### src/rtl/keypad_scanner.sv
// 4x4 keypad scanner: drives one column low at a time, samples synchronized rows,
// resolves the first pressed key per full scan and commits it after debouncing.
module keypad_scanner #(
  parameter int SCAN_CYCLES    = 100000,
  parameter int DEBOUNCE_SCANS = 4
) (
  input  logic       clk,
  input  logic       reset,
  input  logic [3:0] row,
  output logic [3:0] col,
  output logic [3:0] key_value,
  output logic       key_pressed,
  output logic       key_event
);

  localparam int CNT_W = $clog2(SCAN_CYCLES);
  localparam int STB_W = $clog2(DEBOUNCE_SCANS + 1);
  localparam logic [CNT_W-1:0] CNT_MAX  = CNT_W'(SCAN_CYCLES - 1);
  localparam logic [STB_W-1:0] STB_FULL = STB_W'(DEBOUNCE_SCANS);

  typedef struct packed {
    logic       found;
    logic [3:0] code;
  } scan_result_t;

  logic [3:0]       row_meta, row_sync;
  logic [CNT_W-1:0] cycle_cnt;
  logic [1:0]       col_idx;
  scan_result_t     acc, prev, scan;
  logic [STB_W-1:0] stable_cnt, stable_next;
  logic             commit_check;
  logic             sample, col_hit, same;
  logic [1:0]       hit_row;

  function automatic logic [3:0] key_code(input logic [1:0] r, input logic [1:0] c);
    case ({r, c})
      4'h0: key_code = 4'h1;  4'h1: key_code = 4'h2;
      4'h2: key_code = 4'h3;  4'h3: key_code = 4'hA;
      4'h4: key_code = 4'h4;  4'h5: key_code = 4'h5;
      4'h6: key_code = 4'h6;  4'h7: key_code = 4'hB;
      4'h8: key_code = 4'h7;  4'h9: key_code = 4'h8;
      4'hA: key_code = 4'h9;  4'hB: key_code = 4'hC;
      4'hC: key_code = 4'h0;  4'hD: key_code = 4'hF;
      4'hE: key_code = 4'hE;  default: key_code = 4'hD;
    endcase
  endfunction

  assign col     = ~(4'b0001 << col_idx);
  assign sample  = (cycle_cnt == CNT_MAX);
  assign col_hit = |(~row_sync);

  // NOTE: every variable written here gets a default first so no latch is inferred.
  always_comb begin
    hit_row = 2'd0;
    for (int r = 3; r >= 0; r--) begin
      if (!row_sync[r]) hit_row = 2'(r);
    end
  end

  // Scan result as it stands once the current column is folded in; an earlier
  // column's key always wins over anything seen later in the same scan.
  always_comb begin
    scan.found = acc.found | col_hit;
    scan.code  = acc.found ? acc.code : key_code(hit_row, col_idx);
    if (!scan.found) scan.code = 4'h0;
    same = (scan.found == prev.found) && (!scan.found || scan.code == prev.code);
    if (!same)                    stable_next = STB_W'(1);
    else if (stable_cnt == STB_FULL) stable_next = stable_cnt;
    else                          stable_next = stable_cnt + STB_W'(1);
  end

  // NOTE: sequential state uses non-blocking assignments so every register
  // sees the pre-edge values of the others, independent of statement order.
  always_ff @(posedge clk) begin
    if (reset) begin
      row_meta     <= 4'hF;
      row_sync     <= 4'hF;
      cycle_cnt    <= '0;
      col_idx      <= 2'd0;
      acc          <= '0;
      prev         <= '0;
      stable_cnt   <= '0;
      commit_check <= 1'b0;
      key_value    <= 4'h0;
      key_pressed  <= 1'b0;
      key_event    <= 1'b0;
    end else begin
      row_meta     <= row;
      row_sync     <= row_meta;
      key_event    <= 1'b0;
      commit_check <= 1'b0;

      if (sample) begin
        cycle_cnt <= '0;
        col_idx   <= col_idx + 2'd1;
        if (col_idx == 2'd3) begin
          acc          <= '0;
          prev         <= scan;
          stable_cnt   <= stable_next;
          commit_check <= (stable_next == STB_FULL);
        end else begin
          acc <= scan;
        end
      end else begin
        cycle_cnt <= cycle_cnt + CNT_W'(1);
      end

      // Commit lands one edge after the final column sample.
      if (commit_check) begin
        if (prev.found) begin
          if (!key_pressed || prev.code != key_value) begin
            key_value   <= prev.code;
            key_pressed <= 1'b1;
            key_event   <= 1'b1;
          end
        end else begin
          key_pressed <= 1'b0;
        end
      end
    end
  end

endmodule

### config.mk
export PLATFORM = ihp-sg13g2
export DESIGN_NAME = keypad_scanner
export DESIGN_NICKNAME = d
export VERILOG_FILES = /design/src/rtl/keypad_scanner.sv
export SDC_FILE = /design/constraint.sdc
export NUM_CORES = 1
export LEC_CHECK = 0
export BUFFER_PORTS_ARGS = -buffer_cell sg13g2_buf_2
export CAP_MARGIN = 5
export CORE_MARGIN = 20
export CORE_UTILIZATION = 32
export CTS_BUF_LIST = sg13g2_buf_8
export DETAILED_ROUTE_END_ITERATION = 8
export GPL_TIMING_DRIVEN = 0
export PLACE_DENSITY_LB_ADDON = 0.3
export SLEW_MARGIN = 20
export SYNTH_ARGS = -nofsm -noshare
export SYNTH_HDL_FRONTEND = slang
export SYNTH_SLANG_ARGS = --single-unit
### constraint.sdc
create_clock -name clk -period 1.7 [get_ports clk]
set_input_delay 0.085 -clock clk [delete_from_list [all_inputs] [get_ports clk]]
set_output_delay 0.085 -clock clk [all_outputs]
set_load 0.05 [all_outputs]
* After elaboration in Yosys (flattened, before gate mapping) *
Memory sizes are Yosys's and may differ from the RTL's.
Index checks and enable logic that the tools add are counted.
Widths: inputs -> output; s select.

storage, ports and cells
  input bits = 6
  flip-flop bits (word level) = 47
  output and inout bits = 10
  memories = 1
  logic and storage cells = 57
  memory bits (read-only) = 64

cells by class
  equality and inequality tests = 8
  reductions and logical operators = 12
  $add $sub $neg = 3
  shift operators = 1
  bitwise logic cells = 7
  multiplexer cells = 12

memories
  memory           words  width  rd ports  clocked after Yosys merged registers in  wr ports  line  source
  (no name shown)  16     4      1         0                                        0         36    case ({r, c})

operator list
  operator               number
  $add 17x1->17 const B  1
  $eq 17x17->1 const B   1
  $mux 2                 4
  $mux 4                 2
  $not 4->4              2
  $eq 3x3->1 const B     2
  $mux 3                 2
  $reduce_or 3->1        2
  $mux 5                 1
  $eq 4x4->1             1
  $ne 4x4->1             1
  $not 1->1              4
  $reduce_and 2->1       2
  $reduce_or 4->1        1
  $shl 1x2->4 const A    1
  $add 3x1->3 const B    1
  $mux 1                 3
  $reduce_and 3->1       1
  $add 2x1->2 const B    1
  $eq 2x2->1 const B     1
  $logic_not 1->1        2
  $logic_or 1x1->1       2
  $ne 2x1->1 const B     1
  $reduce_or 2->1        1
  other kinds (3)        3

* Logic depth before layout (Yosys ltp) *
Gate-level depths: netlist (run 1).
An unclocked memory read counts as a cell.

  word-level depth = 12
  depth in mapped cells = 8
  mapped depth without buffers = 7

* Worst setup path before layout (run 1) *
OpenSTA, ideal clock, no wires.

  kind = register to register
  start = reg row_sync[2]
  end = reg commit_check
  required time = 1.579 ns
  clock period less this slack = 1.275 ns
  slack = 0.425 ns
  arrival time = 1.154 ns
  path buffers = 0
  setup time = 0.121 ns
  stages on the path, launching flop included = 8
  cells stage by stage = dfrbpq_1 -> nand4_1 -> and4_1 -> a221oi_1 -> xnor2_1 -> nor4_2 -> a21o_1 -> and4_1

between the ends
  cells in the longest elaborated chain, start to end = 11
  elaborated cells on any way between the ends = 16
  classes of those cells = eq/ne (3); mux (6); bitwise (2); reduce/logical (4); memory (1)

RTL lines
  what                    line  source
  start, declared         26    logic [3:0] row_meta, row_sync;
  start signal, assigned  89    row_sync <= row_meta;
  $mux 2 (3 in series)    56    if (!row_sync[r]) hit_row = 2'(r);
  $mem_v2 16x4            --
  $mux 4                  64    scan.code = acc.found ? acc.code : key_code(hit_row, col_idx);
  $mux 4                  65    if (!scan.found) scan.code = 4'h0;
  $eq 4x4->1              66    same = (scan.found == prev.found) && (!scan.found || scan.code == prev.code);
  $logic_or 1x1->1        66
  $logic_and 1x1->1 *     66
  $mux 3 *                67    if (!same) stable_next = STB_W'(1);
  $eq 3x3->1 *            100   commit_check <= (stable_next == STB_FULL);
  end signal, assigned    100
  end, declared           31    logic commit_check;

Every way passes the cells marked *; elsewhere a longest branch is shown, timed or not.
A chain may end at the register's enable or synchronous reset.

* Worst setup path after layout (run 1) *
  start = reg col_idx[1]
  end = reg commit_check

between the ends
  cells in the longest elaborated chain, start to end = 8
  elaborated cells on any way between the ends = 11
  classes of those cells = eq/ne (3); mux (3); bitwise (1); reduce/logical (3); memory (1)

RTL lines
  what                    line  source
  start, declared         28    logic [1:0] col_idx;
  start signal, assigned  95    col_idx <= col_idx + 2'd1;
  $mem_v2 16x4            --
  $mux 4                  64
  $mux 4                  65
  $eq 4x4->1              66
  $logic_or 1x1->1        66
  $logic_and 1x1->1       66
  $mux 3                  67
  $eq 3x3->1              100

Several ways; a longest one is shown, not always the timed one.

==> results of run 1 <==
[layout make-up]
| type | instances | area (um2) | area share |
|---|---|---|---|
| Timing Repair Buffer | 25 | 209 | 0.0404 |
| Multi-Input combinational cell | 195 | 1940 | 0.375 |
| Tie cell | 47 | 341 | 0.0661 |
| Clock buffer | 9 | 212 | 0.0411 |
| Clock inverter | 1 | 5.44 | 0.00105 |
| Sequential cell | 47 | 2300 | 0.446 |
| Buffer | 12 | 118 | 0.0228 |
| Inverter | 7 | 38.1 | 0.00738 |
[cells by family after synthesis]
| kind of cell | synth area share |
|---|---|
| XOR/XNOR | 0.0857 |
| flip-flops | 0.523 |
| AO/OA/AOI/OAI | 0.0845 |
| multiplexers | 0.00412 |
| AND/OR/NAND/NOR | 0.265 |
| other | 0.00165 |
| buffers and inverters | 0.0355 |
[power breakdown]
| part | switching (mW) | internal [mW] | total, mW |
|---|---|---|---|
| Clock | 0.272 | 0.391 | 0.663 |
| Sequential | 0.00668 | 1.49 | 1.50 |
| Combinational | 0.0393 | 0.0234 | 0.0627 |
[placed cells by master, fill, tap and decap left out]
cell type   n
buf_4       1
nor4_1      2
nor2b_1     5
tiehi      47
nor2_2      2
a21oi_1    21
nand3b_1    1
o21ai_1     6
nor3_1      5
buf_8      10
inv_1       8
or2_1      10
nand4_1     4
buf_2      19
and2_1     10
and4_1      4
a221oi_1    3
buf_1      16
dfrbpq_1   47
and3_2      1
a22oi_1     3
xnor2_1    12
nor2_1     28
nand2_1    29
mux2_1      1
xor2_1     14
a21o_1      4
nor4_2      3
nand2_2     1
nand3_1    13
nand2b_1   13
[routing by layer]
layer	part of all wire	vias to the layer above
Metal1	-	1027
Metal2	0.56	777
Metal3	0.43	19
Metal4	0.0083	0
Metal5	0	-
[critical path: cells and delay by family, from the launching register on]
kind	cells	cell delay, ns
xor gates and xnor gates	1	0.11
DFF	1	0.17
AOI/OAI and AO/OA	3	0.49
and+or+nand+nor	3	0.44
buffers and inverters	2	0.22
[worst paths after layout]
kind	startpoint	end	slack [ns]	cells after the start
max	col_idx[1]	commit_check	0.15	9
min	row[2]	row_meta[2]	0.07	2
max reg2reg	col_idx[1]	commit_check	0.15	9
min reg2reg	row_meta[2]	row_sync[2]	0.28	1
[timing repair]
action,4_1_cts,5_1_grt
endpoints found under the setup margin,0,7
setup buffers,0,1
gates resized for setup,0,1
endpoints found under the hold margin,0,0
[stage by stage]
step	util	instances
floorplan	-	308
global route	0.389	343
CTS	0.388	342
global placement	0.366	322
detailed placement	0.372	332
finish	0.389	343
[sequential cells by signal, summed over array words and instances, names as in the netlist]
register,flops
col_idx,2
acc,5
cycle_cnt,17
key_event,1
prev,5
key_pressed,1
commit_check,1
row_meta,4
stable_cnt,3
key_value,4
row_sync,4
==> flow_summary.toml, run 1 <==
[critical_path]
start_kind = "register"
worstPathMaxFanout = 8
slowest_delay_ns = 0.20
crit_type = "register to register"
critical_path_arrival_ns = 1.60
path_cells = "buf_4 -> buf_1 -> nor2_1 -> o21ai_1 -> a221oi_1 -> xnor2_1 -> nor4_2 -> a21o_1 -> and4_1"
cp-end-kind = "register"
cp_slowest_cell = "a221oi_1"
crit_required_ns = 1.75

[drt]
drc = 0
wl_metal4_um = 53
vias = 1823
finalWirelength_um = 6360
wl_per_cell_um = 18.6
wl_metal2_um = 3560
dr.pass1.iters = 4
drtIter0Drc = 107
ant_nets = 0
viasPerCell = 5.31
routed-wl-metal3_um = 2750

[finish]
fillerInstances = 848
final_cell_area_um2 = 5160
layout-drive-gt1-share = 0.108
num_antenna_cells = 0
area_growth_pct = 17.3
num-nets-final = 350

[sta]
setup_viol = 0
finClkSkew_ns = 0.00283
slew_headroom = 0.903
timing_hold_violations_final = 0
final_max_slew_viol_count = 0
period_share = 0.911
hold_slack_ns = 0.0741
max_freq_ghz = 0.646
setup_slack_ns = 0.151
drv_fanout = 0
min_period_ns = 1.55
tightestPinTransition_ns = 0.242
rsz0062_at_grt = "false"
fin_tns_setup_ns = 0

[global_route]
antenna_found_initial = 0
globalRoutemetal4Util = 0
grt_overflow = 0
metal3_usage = 0.0648
grt_max_degree = 9
top_usage_layer = "Metal2"
grt_pass1_vias = 1914
grt_first_pass_wirelength_um = 10900
metal2_usage = 0.0950
grt_util_all_layers = 0.0391

[clock_network]
cts.sinks = 47
clockBufferDepth = 2
clkLatencyLatePin_ns = 0.17
cts_made_buffers = 9
postCtsHoldBufs = 0
cts_root_buf = "buf_8"
cts_tree = "built"
htree_levels = 3
clkTransAtPathRegs_ns = 0.03

[status]
outcome = "finished clean"

[place]
io_buffer_count = 14
dp_hpwl_um = 4760
place.gp.congestion = 0.468
dpl_worst_slack_ns = 0.0267
post_dp_cell_area_um2 = 4940

[synthesis]
ys_ff_latch = 47
synth_common_cells = "47 x dfrbpq_1, 29 x nand2_1, 28 x nor2_1, 21 x a21oi_1, 14 x xor2_1"
syn_area_per_cell_um2 = 16.8
syn_inst = 262
ys_types = 31
yosysWarnings = 1
synth_most_common_cell = "dfrbpq_1"
synthTopCellsByArea = "dfrbpq_1 52%, nand2_1 4.8%, nor2_1 4.6%"
mappedNetlistArea_um2 = 4400
synth_top_area_frac = 0.523
synth_top_area_cell = "dfrbpq_1"
synth_flop_cell = "dfrbpq_1"
yosysSeqAreaShare = 0.523

[floorplanning]
dieWidth_um = 157
row_count = 30
core_area_um2 = 13300
ios = 16
initial_core_util = 0.331
fp.dieH_um = 157
dieArea_um2 = 24700
n_tap_cell = 0

[hold_path]
hp-class = "primary input to register"

[pwr]
peakVddDrop_uv = 6320
total_power_mw = 2.23
p_leak_nw = 525
power.density_nw_per_um2 = 431

[job]
maxCapViolCount = 0
(Power assumes the default switching activity.)
==> run 2, diff against run 1 <==
--- a/config.mk
+++ b/config.mk
@@ -5,12 +5,12 @@
 export SDC_FILE = /design/constraint.sdc
 export NUM_CORES = 1
 export LEC_CHECK = 0
-export BUFFER_PORTS_ARGS = -buffer_cell sg13g2_buf_2
 export CAP_MARGIN = 5
 export CORE_MARGIN = 20
 export CORE_UTILIZATION = 32
 export CTS_BUF_LIST = sg13g2_buf_8
 export DETAILED_ROUTE_END_ITERATION = 8
+export DONT_BUFFER_PORTS = 1
 export GPL_TIMING_DRIVEN = 0
 export PLACE_DENSITY_LB_ADDON = 0.3
 export SLEW_MARGIN = 20
==> run 2 against run 1 <==
Clock power is essentially flat. Flip-flop and latch count unchanged. Final area down 2.2%. Combinational power shrank 2%. Utilization shrank 0.87 points. Register-to-register slack got worse by 0.02 ns. Critical path depth stayed put. Worst setup slack worse by 0.019 ns. Via count is 2.1% lower. Clock skew barely moved. Largest power group unchanged.
==> flow_summary.toml, run 2 (synthesized netlist as in run 1, its figures left out) <==
[hold_path]
min-delay-start = "row[0]"
holdPathEnd = "row_meta[0]"
whs_path_depth = 1
hp-class = "primary input to register"

[floorplanning]
ios = 16
fp.dieH_um = 157
row_count = 30
initial_core_util = 0.331
core_area_um2 = 13300
dieWidth_um = 157
dieArea_um2 = 24700
n_tap_cell = 0

[finish]
multi_input_area_um2 = 1940
top_register = "cycle_cnt"
top_regs = "cycle_cnt (17), acc (5), prev (5)"
fillerInstances = 856
final-seq-area_um2 = 2300
final_cell_mix = "47 x dfrbpq_1, 47 x tiehi, 29 x nand2_1, 27 x nor2_1, 21 x a21oi_1"
layout-drive-gt1-share = 0.0699
post-route-util = 0.380
largest_register_ffs = 17
num_antenna_cells = 0
area_growth_pct = 14.6
num-nets-final = 336

[clock_network]
htree_levels = 3
clkLatencyLatePin_ns = 0.18
postCtsSetupRepairBufs = 0
cts_root_buf = "buf_8"
cts_tree = "built"
cts.sinks = 47
clkTransAtPathRegs_ns = 0.03
cts_made_buffers = 9
clockBufferDepth = 2

[sta]
setup_slack_ns = 0.132
timing_hold_violations_final = 0
finClkSkew_ns = 0.00332
slew_headroom = 0.876
setup_viol = 0
tightestPinTransition_ns = 0.311
drv_fanout = 0
hold_slack_ns = 0.0154
min_period_ns = 1.57
rsz0062_at_grt = "false"
max_freq_ghz = 0.638
period_share = 0.923
fin_tns_setup_ns = 0
final_max_slew_viol_count = 0

[pwr]
power.density_nw_per_um2 = 442
p_leak_nw = 530
peakVddDrop_uv = 9240

[drt]
wl_metal2_um = 3630
ant_nets = 0
wl_per_cell_um = 19.4
finalWirelength_um = 6370
wl_metal4_um = 83
drc = 0
routed-wl-metal3_um = 2660
dr.pass1.iters = 4
viasPerCell = 5.43
drtIter0Drc = 71
vias = 1785

[global_route]
antenna_found_initial = 0
grt_overflow = 0
grt_pass1_vias = 1823
grt_util_all_layers = 0.0377
grt_first_pass_wirelength_um = 10400
grt_max_degree = 9

[critical_path]
cp-end-kind = "register"
r2r_end = "stable_cnt[2]"
crit_required_ns = 1.75
worst_r2r_startpoint = "cycle_cnt[0]"
crit_type = "register to register"
r2r_slack_ns = 0.13
start_kind = "register"
critical_path_arrival_ns = 1.62
worstPathMaxFanout = 8
rr_worst_depth = 9

[place]
io_buffer_count = 0
dp_hpwl_um = 4800
dpl_worst_slack_ns = 0.0767
place.gp.congestion = 0.468

[job]
maxCapViolCount = 0

[status]
outcome = "finished clean"
-- run 2: worst max-delay path, cell delays in order, from the launching register on --
cell and delay [ns]:
dfrbpq_1 0.22, and4_1 0.22, nand2_1 0.09, nor4_2 0.22, and2_1 0.17, buf_8 0.09, buf_1 0.16, nand4_1 0.15
o21ai_1 0.06, nor4_1 0.06
-- run 2: how the worst max path moves through the flow --
stage | cells after the start | slack (ns) | to | startpoint
2_1_floorplan | 7 | 0.43 | commit_check | row_sync[2]
3_3_place_gp | 7 | 0.23 | stable_cnt[2] | row_sync[2]
3_5_place_dp | 9 | 0.08 | stable_cnt[2] | cycle_cnt[9]
4_1_cts | 9 | 0.07 | stable_cnt[2] | cycle_cnt[9]
5_1_grt | 9 | 0.006 | stable_cnt[2] | cycle_cnt[9]
6_report | 9 | 0.13 | stable_cnt[2] | cycle_cnt[0]
-- run 2: what timing repair did --
action                                  4_1_cts  5_1_grt
endpoints found under the setup margin        0        2
resized for setup                             0        1
endpoints found under the hold margin         0        1
hold buffers                                  0        1
-- run 2: final cells by class --
class	count	area share
tie	47	0.0676
sequential	47	0.456
clock buffer	9	0.0421
multi-input combinational	195	0.384
inverter	7	0.00755
clock inverter	1	0.00108
timing repair buffer	11	0.0176
buffer	12	0.0234
-- run 2: stage by stage --
step | power, mW | cell area (um2) | instances
finish | 2.23 | 5050 | 329
global route | 2.30 | 5050 | 329
CTS | 2.25 | 5030 | 328
detailed placement | 1.57 | 4810 | 318
global placement | 1.57 | 4740 | 308
floorplan | 1.56 | 4740 | 308
-- run 2: per-layer routing --
| layer | global-route usage | vias to the layer above | part of all wire |
|---|---|---|---|
| Metal5 | 0 | - | 0 |
| Metal1 | - | 1004 | - |
| Metal2 | 0.0973 | 768 | 0.57 |
| Metal4 | 0 | 0 | 0.013 |
| Metal3 | 0.0582 | 13 | 0.42 |
-- run 2: report_power, final --
part | total (mW) | internal, mW | switching [mW]
logic | 0.0616 | 0.0223 | 0.0393
registers | 1.50 | 1.49 | 0.00663
clock network | 0.666 | 0.391 | 0.275
